[config.mk]
export PLATFORM = asap7
export DESIGN_NAME = sync_dncnt
export DESIGN_NICKNAME = d
export VERILOG_FILES = /design/src/rtl/sync_cnt_pkg.sv /design/src/rtl/sync_dncnt_cell.sv /design/src/rtl/sync_dncnt.sv
export SDC_FILE = /design/constraint.sdc
export NUM_CORES = 1
export LEC_CHECK = 0
export BUFFER_PORTS_ARGS = -buffer_cell BUFx2_ASAP7_75t_R
export CORE_MARGIN = 1
export CORE_UTILIZATION = 30
export CORNER = TC
export CTS_BUF_LIST = BUFx8_ASAP7_75t_R
export DETAILED_ROUTE_END_ITERATION = 8
export PLACE_DENSITY = 0.5
export SYNTH_ARGS = -nofsm -noshare
export SYNTH_HDL_FRONTEND = slang
export SYNTH_SLANG_ARGS = --single-unit
[constraint.sdc]
# times in ps, capacitances in fF
create_clock -name MasterClock -period 420 [get_ports MasterClock]
set_clock_uncertainty 15 [all_clocks]
set_input_delay 21 -clock MasterClock [delete_from_list [all_inputs] [get_ports MasterClock]]
set_output_delay 21 -clock MasterClock [all_outputs]
set_load 2 [all_outputs]
[src/rtl/sync_cnt_pkg.sv]
// Shared definitions for the loadable counter cells: default width, count type
// and the "about to expire" detect used to predict the terminal count.
package sync_cnt_pkg;

    localparam int DEF_WIDTH = 16;
    localparam int MAX_WIDTH = 32;

    typedef logic [DEF_WIDTH-1:0] cnt_t;

    // Callers zero-extend their count to MAX_WIDTH so any width 2..32 works.
    function automatic logic is_one(input logic [MAX_WIDTH-1:0] v);
        return (v == MAX_WIDTH'(1));
    endfunction

endpackage

[src/rtl/sync_dncnt_cell.sv]
// One bit of the down-counter: synchronous clear/load, toggle on decrement
// with borrow-in, and a borrow-out that is high when this and all lower bits are 0.
module sync_dncnt_cell (
    input  logic clk,
    input  logic rst,
    input  logic clr,
    input  logic load,
    input  logic d,
    input  logic dec,
    input  logic borrow_in,
    output logic q,
    output logic qb,
    output logic borrow_out
);

    // The borrow chain is fed a constant 1 at bit 0, so it doubles as the zero detect.
    assign borrow_out = borrow_in & ~q;

    always_ff @(posedge clk or posedge rst) begin
        if (rst) begin
            q  <= 1'b0;
            qb <= 1'b1;
        end else if (clr) begin
            q  <= 1'b0;
            qb <= 1'b1;
        end else if (load) begin
            q  <= d;
            qb <= ~d;
        end else if (dec && borrow_in) begin
            q  <= ~q;
            qb <= q;
        end
    end

endmodule

[src/rtl/sync_dncnt.sv]
// Loadable down-counter with terminal-count pulse and optional auto-reload of
// the last loaded value. Holds the reload register, RUN, TC and zero/one detect.
module sync_dncnt
    import sync_cnt_pkg::*;
#(
    parameter int WIDTH = DEF_WIDTH
) (
    input  logic             MasterClock,
    input  logic             RESET,
    input  logic [WIDTH-1:0] D,
    input  logic             LDL,
    input  logic             CLR,
    input  logic             CE,
    input  logic             RLD_EN,
    output logic [WIDTH-1:0] Q,
    output logic [WIDTH-1:0] QB,
    output logic             TC,
    output logic             RUN
);

    logic [WIDTH-1:0] rv;
    logic [WIDTH-1:0] cell_d;
    logic [WIDTH-1:0] borrow_in;
    logic [WIDTH-1:0] borrow_out;
    logic             zero;
    logic             one;
    logic             load;
    logic             step;
    logic             reload;
    logic             dec;
    logic             cell_load;

    assign load      = ~LDL & ~CLR;
    assign step      = CE & RUN & LDL & ~CLR;
    assign zero      = borrow_out[WIDTH-1];
    assign one       = is_one(MAX_WIDTH'(Q));
    // A running counter sitting at 0 is only possible in periodic mode.
    assign reload    = step & zero;
    assign dec       = step & ~zero;
    assign cell_load = load | reload;
    assign cell_d    = load ? D : rv;
    assign borrow_in = {borrow_out[WIDTH-2:0], 1'b1};

    for (genvar i = 0; i < WIDTH; i++) begin : g_bit
        sync_dncnt_cell u_cell (
            .clk        (MasterClock),
            .rst        (RESET),
            .clr        (CLR),
            .load       (cell_load),
            .d          (cell_d[i]),
            .dec        (dec),
            .borrow_in  (borrow_in[i]),
            .q          (Q[i]),
            .qb         (QB[i]),
            .borrow_out (borrow_out[i])
        );
    end

    always_ff @(posedge MasterClock or posedge RESET) begin
        if (RESET) begin
            rv  <= '0;
            RUN <= 1'b0;
            TC  <= 1'b0;
        end else if (CLR) begin
            RUN <= 1'b0;
            TC  <= 1'b0;
        end else if (load) begin
            rv  <= D;
            RUN <= |D;
            TC  <= 1'b0;
        end else if (dec) begin
            TC <= one;
            // RLD_EN matters only on the 1->0 step.
            if (one && !RLD_EN) begin
                RUN <= 1'b0;
            end
        end else begin
            TC <= 1'b0;
        end
    end

endmodule

==> results of run 1 <==
-- what timing repair did --
item | CTS | global route
setup buffers | 0 | 0
endpoints found under the hold margin | 17 | 0
hold buffers | 24 | 0
-- cells in the final DEF, fill, tap and decap left out, drive strengths merged, types with 8 or more instances in the layout --
cell        n
OA21       16
TIEHI      50
AOI21      21
DFFASRHQN  50
AND3        8
NOR2       22
BUF        90
AND2       11
AND4       10
AO21       22
INV        48
-- how the worst max path moves through the flow --
stage                                        startpoint  cells after the start                         endpoint
after global placement    g_bit[8].u_cell.q$_DFFE_PP0P_                      5   g_bit[12].u_cell.q$_DFFE_PP0P_
final                     g_bit[4].u_cell.q$_DFFE_PP0P_                      5   g_bit[3].u_cell.qb$_DFFE_PP1P_
after detailed placement  g_bit[8].u_cell.q$_DFFE_PP0P_                      5   g_bit[12].u_cell.q$_DFFE_PP0P_
after floorplan           g_bit[2].u_cell.q$_DFFE_PP0P_                      6  g_bit[11].u_cell.qb$_DFFE_PP1P_
after CTS                 g_bit[4].u_cell.q$_DFFE_PP0P_                      5   g_bit[3].u_cell.qb$_DFFE_PP1P_
after global routing      g_bit[4].u_cell.q$_DFFE_PP0P_                      5   g_bit[3].u_cell.qb$_DFFE_PP1P_
-- power by group --
group          internal, W  total [W]  switching [W]
clock            0.0000431  0.0000917      0.0000485
sequential        0.000137   0.000152      0.0000147
combinational    0.0000466   0.000105      0.0000581
total             0.000227   0.000348       0.000121
-- cells by family (layout without fill, tap and decap cells) --
| kind of cell | count (synthesis) | in the layout |
|---|---|---|
| simple gates | 86 | 86 |
| other cells | 1 | 50 |
| compound gates | 90 | 90 |
| buf+inv | 93 | 138 |
| flops | 50 | 50 |
-- stage by stage --
| step | util [%] | std cells | hold slack (ps) |
|---|---|---|---|
| floorplan | - | 369 | 13.9 |
| global placement | 34.4 | 471 | 35.1 |
| detailed placement | 34.4 | 471 | 34.8 |
| CTS | 36.4 | 502 | 0.289 |
| global route | 36.4 | 502 | 0.574 |
| finish | 36.4 | 502 | -0.376 |
-- flip-flops by register name, summed over array words and instances, names as in the netlist --
name             count
g_bit.u_cell.q      16
TC                   1
g_bit.u_cell.qb     16
rv                  16
RUN                  1
-- final cells by class --
class,count,share of cell area [%]
multi-input cells,176,36.8
flip-flops and latches,50,36.2
repair buffers,85,12.0
well taps,88,4.91
tie cells,50,4.18
inverters,46,3.88
clock buffers,5,1.67
clock inverters,2,0.335
-- routing by layer --
layer	share of wire, %	wire length (um)	GRT usage (%)	up-vias
M4	7.5	76	2.23	37
M5	3.9	39	2.24	0
M3	44	445	11.2	172
M1	-	-	-	1197
M6	0	0	0	0
M2	44	446	15.9	1812
M7	0	0	0	-
-- worst max-delay path, delay by kind of cell, from the launching register on --
kind            cells  cell delay, ps
compound gates      3              97
simple gates        2             116
flops               1              84
==> impl_metrics.json, run 1 <==
{
  "wl_per_cell_um": 2.01,
  "synth_compound_area_share_pct": 23.5,
  "ff_latch_area_um2": 19.0,
  "synth_fa_ha_area_share_pct": 0,
  "die_area_um2": 200,
  "synthFlopType": "DFFASRHQNx1",
  "grt_pass1_vias": 2898,
  "cp.required_ps": 437,
  "r2r-end": "g_bit[3].u_cell.qb$_DFFE_PP1P_",
  "relSlewSlack_pct": 35.2,
  "hold_slack_ps": -0.376,
  "design.core.area_um2": 144,
  "fin_tns_setup_ps": 0,
  "dpl.hpwl_um": 762,
  "endpoint_kind": "flip-flop",
  "clock-root-buffer": "BUFx8",
  "synth_commonest_cells": "DFFASRHQNx1, INVx1, BUFx2",
  "leakage_nw": 32.5,
  "worstHoldPathType": "in2async",
  "power_w": 0.000348,
  "rsz0062_at_grt": "false",
  "antenna_cells": 0,
  "violations": "hold timing",
  "grt_usage_pct": 6.40,
  "post-place-ws_ps": 86.1,
  "max-cap-violations": 0,
  "critPathSlowestCell": "DFFASRHQNx1",
  "hold_violations": 1,
  "max_freq_ghz": 3.00,
  "clock_path_buffers": 2,
  "synth-simple-area-share_pct": 20.1,
  "cts_htree_levels": 2,
  "drv_slew": 0,
  "yosys.area_share.xor_xnor_pct": 0,
  "grt_max_degree": 40,
  "fin_ws_ps": 86.5,
  "multi_input_comb_area_um2": 19.2,
  "worst_pin_slew_ps": 207,
  "reg2reg_depth": 5,
  "drt_iter0_drc": 56,
  "arrival_ps": 351,
  "cts_buffers": 5,
  "r2r_slack_ps": 87,
  "period_share_pct": 79.4,
  "place_area_um2": 49.5,
  "grt_first_pass_wirelength_um": 1560,
  "antenna_left": 0,
  "cp_max_fo": 13,
  "start_kind": "flip-flop",
  "num_io_pins": 56,
  "max_stage_delay_ps": 84,
  "post_cts_resized": 0,
  "vias": 3218,
  "synth_cell_types": 37,
  "status": "finished, violations left",
  "wirelength_um": 1010,
  "yosysMostFrequentCell": "DFFASRHQNx1",
  "ys_seq_area_share_pct": 42.9,
  "setup_violations": 0,
  "ys_ff_latch": 50,
  "ys_async_sr_fraction_pct": 100,
  "power_density_nw_per_um2": 6660,
  "drive_gt1_share_pct": 35.7,
  "die_y_um": 14.1,
  "yosysWarnings": 1,
  "portBuffers": 55,
  "initial_core_util_pct": 30.7,
  "tritoncts": "done",
  "yosysTopAreaCell": "DFFASRHQNx1",
  "yosysTopAreaCellShare_pct": 42.9,
  "synth_comb_area_leader": "compound AO/OA/AOI/OAI gates",
  "netlist_area_um2": 44.1,
  "viasPerCell": 6.41,
  "insertion_delay_ps": 51,
  "drtPass1Iterations": 3,
  "ir_worst_vdd_v": 0.00182,
  "die_w_um": 14.1,
  "cts.sinks": 50,
  "drc": 0,
  "path_clk_slew_ps": 18,
  "num_rows": 44,
  "place.gp.congestion": 0.572,
  "fin_nets": 436,
  "critical_path_class": "reg2reg",
  "synthTopCellsByArea": "DFFASRHQNx1, BUFx2, AOI21x1",
  "avgSynthCellArea_um2": 0.138,
  "cp_cell_sequence": "AND4x2, AND4x2, AOI21x1, OA211x2, AOI21x1",
  "fillers": 734,
  "areaGrowthSynthToFinish_pct": 18.5,
  "synthCells": 320,
  "min_period_ps": 333,
  "overflow": 0,
  "r2r_start": "g_bit[4].u_cell.q$_DFFE_PP0P_",
  "stdcell_area_um2": 52.3
}
Note: power is estimated with default switching activity, not from simulation.
==> run 2, diff against run 1 <==
==> constraint.sdc (replaced) <==
# times in ps, capacitances in fF
create_clock -name MasterClock -period 330 [get_ports MasterClock]
set_clock_uncertainty 15 [all_clocks]
set_input_delay 16.5 -clock MasterClock [delete_from_list [all_inputs] [get_ports MasterClock]]
set_output_delay 16.5 -clock MasterClock [all_outputs]
set_load 2 [all_outputs]
==> run 2 against run 1 <==
- the run now ends clean
- sequential share of layout area fell by 1.3 points
- maximum frequency rose by 7.3%
- final cell count rose by 4.2%
- wire length rose by 3.5%
- clock power rose by 34%
- die area did not move
- non-clock buffer count rose by 20
- critical endpoint is now g_bit[12].u_cell.q$_DFFE_PP0P_
- largest cell class unchanged
- highest routed layer unchanged
==> impl_metrics.json, run 2 (synthesis gave the netlist of run 1 again) <==
{
  "clock_path_buffers": 2,
  "final_cell_mix": "BUFx2, DFFASRHQNx1, TIEHIx1",
  "worstHoldPathType": "in2reg",
  "m2_length_um": 455,
  "fillers": 740,
  "ff_latch_area_um2": 19.0,
  "critPathSlowestCell": "DFFASRHQNx1",
  "grt_usage_pct": 6.55,
  "max_freq_ghz": 3.22,
  "die_y_um": 14.1,
  "die_w_um": 14.1,
  "internal-power_w": 0.000306,
  "fin_tns_setup_ps": 0,
  "relSlewSlack_pct": 66.5,
  "grt_max_degree": 51,
  "die_area_um2": 200,
  "multi_input_comb_area_um2": 19.2,
  "ir_worst_vdd_v": 0.00231,
  "leakage_nw": 35.1,
  "antenna_cells": 0,
  "cts_buffers": 5,
  "start_kind": "flip-flop",
  "initial_core_util_pct": 30.7,
  "overflow": 0,
  "portBuffers": 55,
  "arrival_ps": 328,
  "num_io_pins": 56,
  "antenna_left": 0,
  "pwr-share-comb_pct": 32.5,
  "wirelength_um": 1040,
  "drc": 0,
  "post_cts_resized": 0,
  "reg_top3": "g_bit.u_cell.q x16, g_bit.u_cell.qb x16, rv x16",
  "max-cap-violations": 0,
  "cts_htree_levels": 2,
  "viasPerCell": 6.42,
  "min_period_ps": 311,
  "worst_pin_slew_ps": 107,
  "power_switching_share_pct": 33.5,
  "dr_wl_m3_um": 470,
  "p_seq_share_pct": 40.8,
  "drive_gt1_share_pct": 38.6,
  "dpl.hpwl_um": 780,
  "path_clk_slew_ps": 18,
  "vias": 3356,
  "design.core.area_um2": 144,
  "drt_iter0_drc": 48,
  "grt_first_pass_wirelength_um": 1600,
  "cp_cell_sequence": "AND4x2, AND4x2, AOI21x1, AO32x1, AOI21x1",
  "areaGrowthSynthToFinish_pct": 22.9,
  "endpoint_kind": "flip-flop",
  "layoutNonFillerInstCount": 523,
  "wl_m4_um": 80,
  "placed_cells_incl_taps": 486,
  "pwr-share-clk_pct": 26.7,
  "num_rows": 44,
  "p_sw_w": 0.000155,
  "place.gp.congestion": 0.588,
  "critical_path_class": "reg2reg",
  "layout_commonest_cell": "BUFx2",
  "power_density_nw_per_um2": 8490,
  "tritoncts": "done",
  "fin_nets": 456,
  "setup_violations": 0,
  "wl_per_cell_um": 1.99,
  "clock-root-buffer": "BUFx8",
  "status": "finished, final reports clean",
  "cp.required_ps": 347,
  "max_stage_delay_ps": 65,
  "cts.sinks": 50,
  "drv_slew": 0,
  "period_share_pct": 94.2,
  "cp_max_fo": 13,
  "hold_violations": 0,
  "rsz0062_at_grt": "false",
  "grt_pass1_vias": 3002,
  "drtPass1Iterations": 3,
  "insertion_delay_ps": 50
}
run 2: path summary, 6_finish.rpt:
check,cells past startpoint,slack [ps],from,endpoint
worst max-delay path,5,19,g_bit[6].u_cell.q$_DFFE_PP0P_,g_bit[12].u_cell.q$_DFFE_PP0P_
worst min-delay path,5,8,D[7],rv[7]$_DFFE_PP0N_
worst max register to register,5,19,g_bit[6].u_cell.q$_DFFE_PP0P_,g_bit[12].u_cell.q$_DFFE_PP0P_
worst min register to register,1,42,g_bit[11].u_cell.qb$_DFFE_PP1P_,g_bit[11].u_cell.qb$_DFFE_PP1P_
max in group asynchronous,5,234,RESET,g_bit[10].u_cell.qb$_DFFE_PP1P_
min in group asynchronous,5,10,RESET,g_bit[13].u_cell.q$_DFFE_PP0P_
run 2: timing repair:
item,in CTS,in global routing
endpoints found under the hold margin,70,0
setup buffers,0,0
hold buffers,29,0
run 2: area by class of cell:
| cell class | instances | area share [%] |
|---|---|---|
| clock inverter | 2 | 0.188 |
| sequential | 50 | 34.9 |
| multi-input combinational | 176 | 35.4 |
| timing repair buffer | 105 | 15.0 |
| tap | 88 | 4.73 |
| clock buffer | 6 | 1.93 |
| inverter | 46 | 3.74 |
| tie | 50 | 4.03 |
run 2: critical path, delay by kind of cell (launching register included):
| kind | cells | cell delay [ps] |
|---|---|---|
| AO/OA/AOI/OAI | 3 | 97 |
| flip-flops | 1 | 65 |
| AND/OR/NAND/NOR | 2 | 113 |
run 2: through the flow:
| stage | hold WS (ps) | util [%] | area (um^2) | total power, W | setup slack (ps) |
|---|---|---|---|---|---|
| 6_report | 8.22 | 37.8 | 54.3 | 0.000461 | 19.2 |
| 5_1_grt | 7.58 | 37.8 | 54.3 | 0.000480 | 12.4 |
| 4_1_cts | 6.52 | 37.8 | 54.3 | 0.000466 | 20.9 |
| 3_5_place_dp | 31.0 | 35.5 | 51.0 | 0.000336 | 21.6 |
| 3_3_place_gp | 30.4 | 35.5 | 51.0 | 0.000336 | 27.9 |
| 2_1_floorplan | 9.38 | - | 46.3 | 0.000308 | 23.6 |
run 2: power groups by stage:
stage                     registers (W)  logic [W]  clock network, W
after detailed placement       0.000192   0.000145                 0
after floorplan                0.000193   0.000115                 0
after global placement         0.000192   0.000144                 0
after CTS                      0.000188   0.000151          0.000127
after global routing           0.000189   0.000158          0.000133
final                          0.000188   0.000150          0.000123
run 2: routing by layer:
layer / global-route usage [%] / vias up / part of all wire, %
M4: 1.90 / 37 / 7.7
M2: 16.1 / 1884 / 44
M5: 2.28 / 0 / 3.4
M7: 0 / - / 0
M6: 0 / 0 / 0
M1: - / 1238 / -
M3: 11.9 / 197 / 45
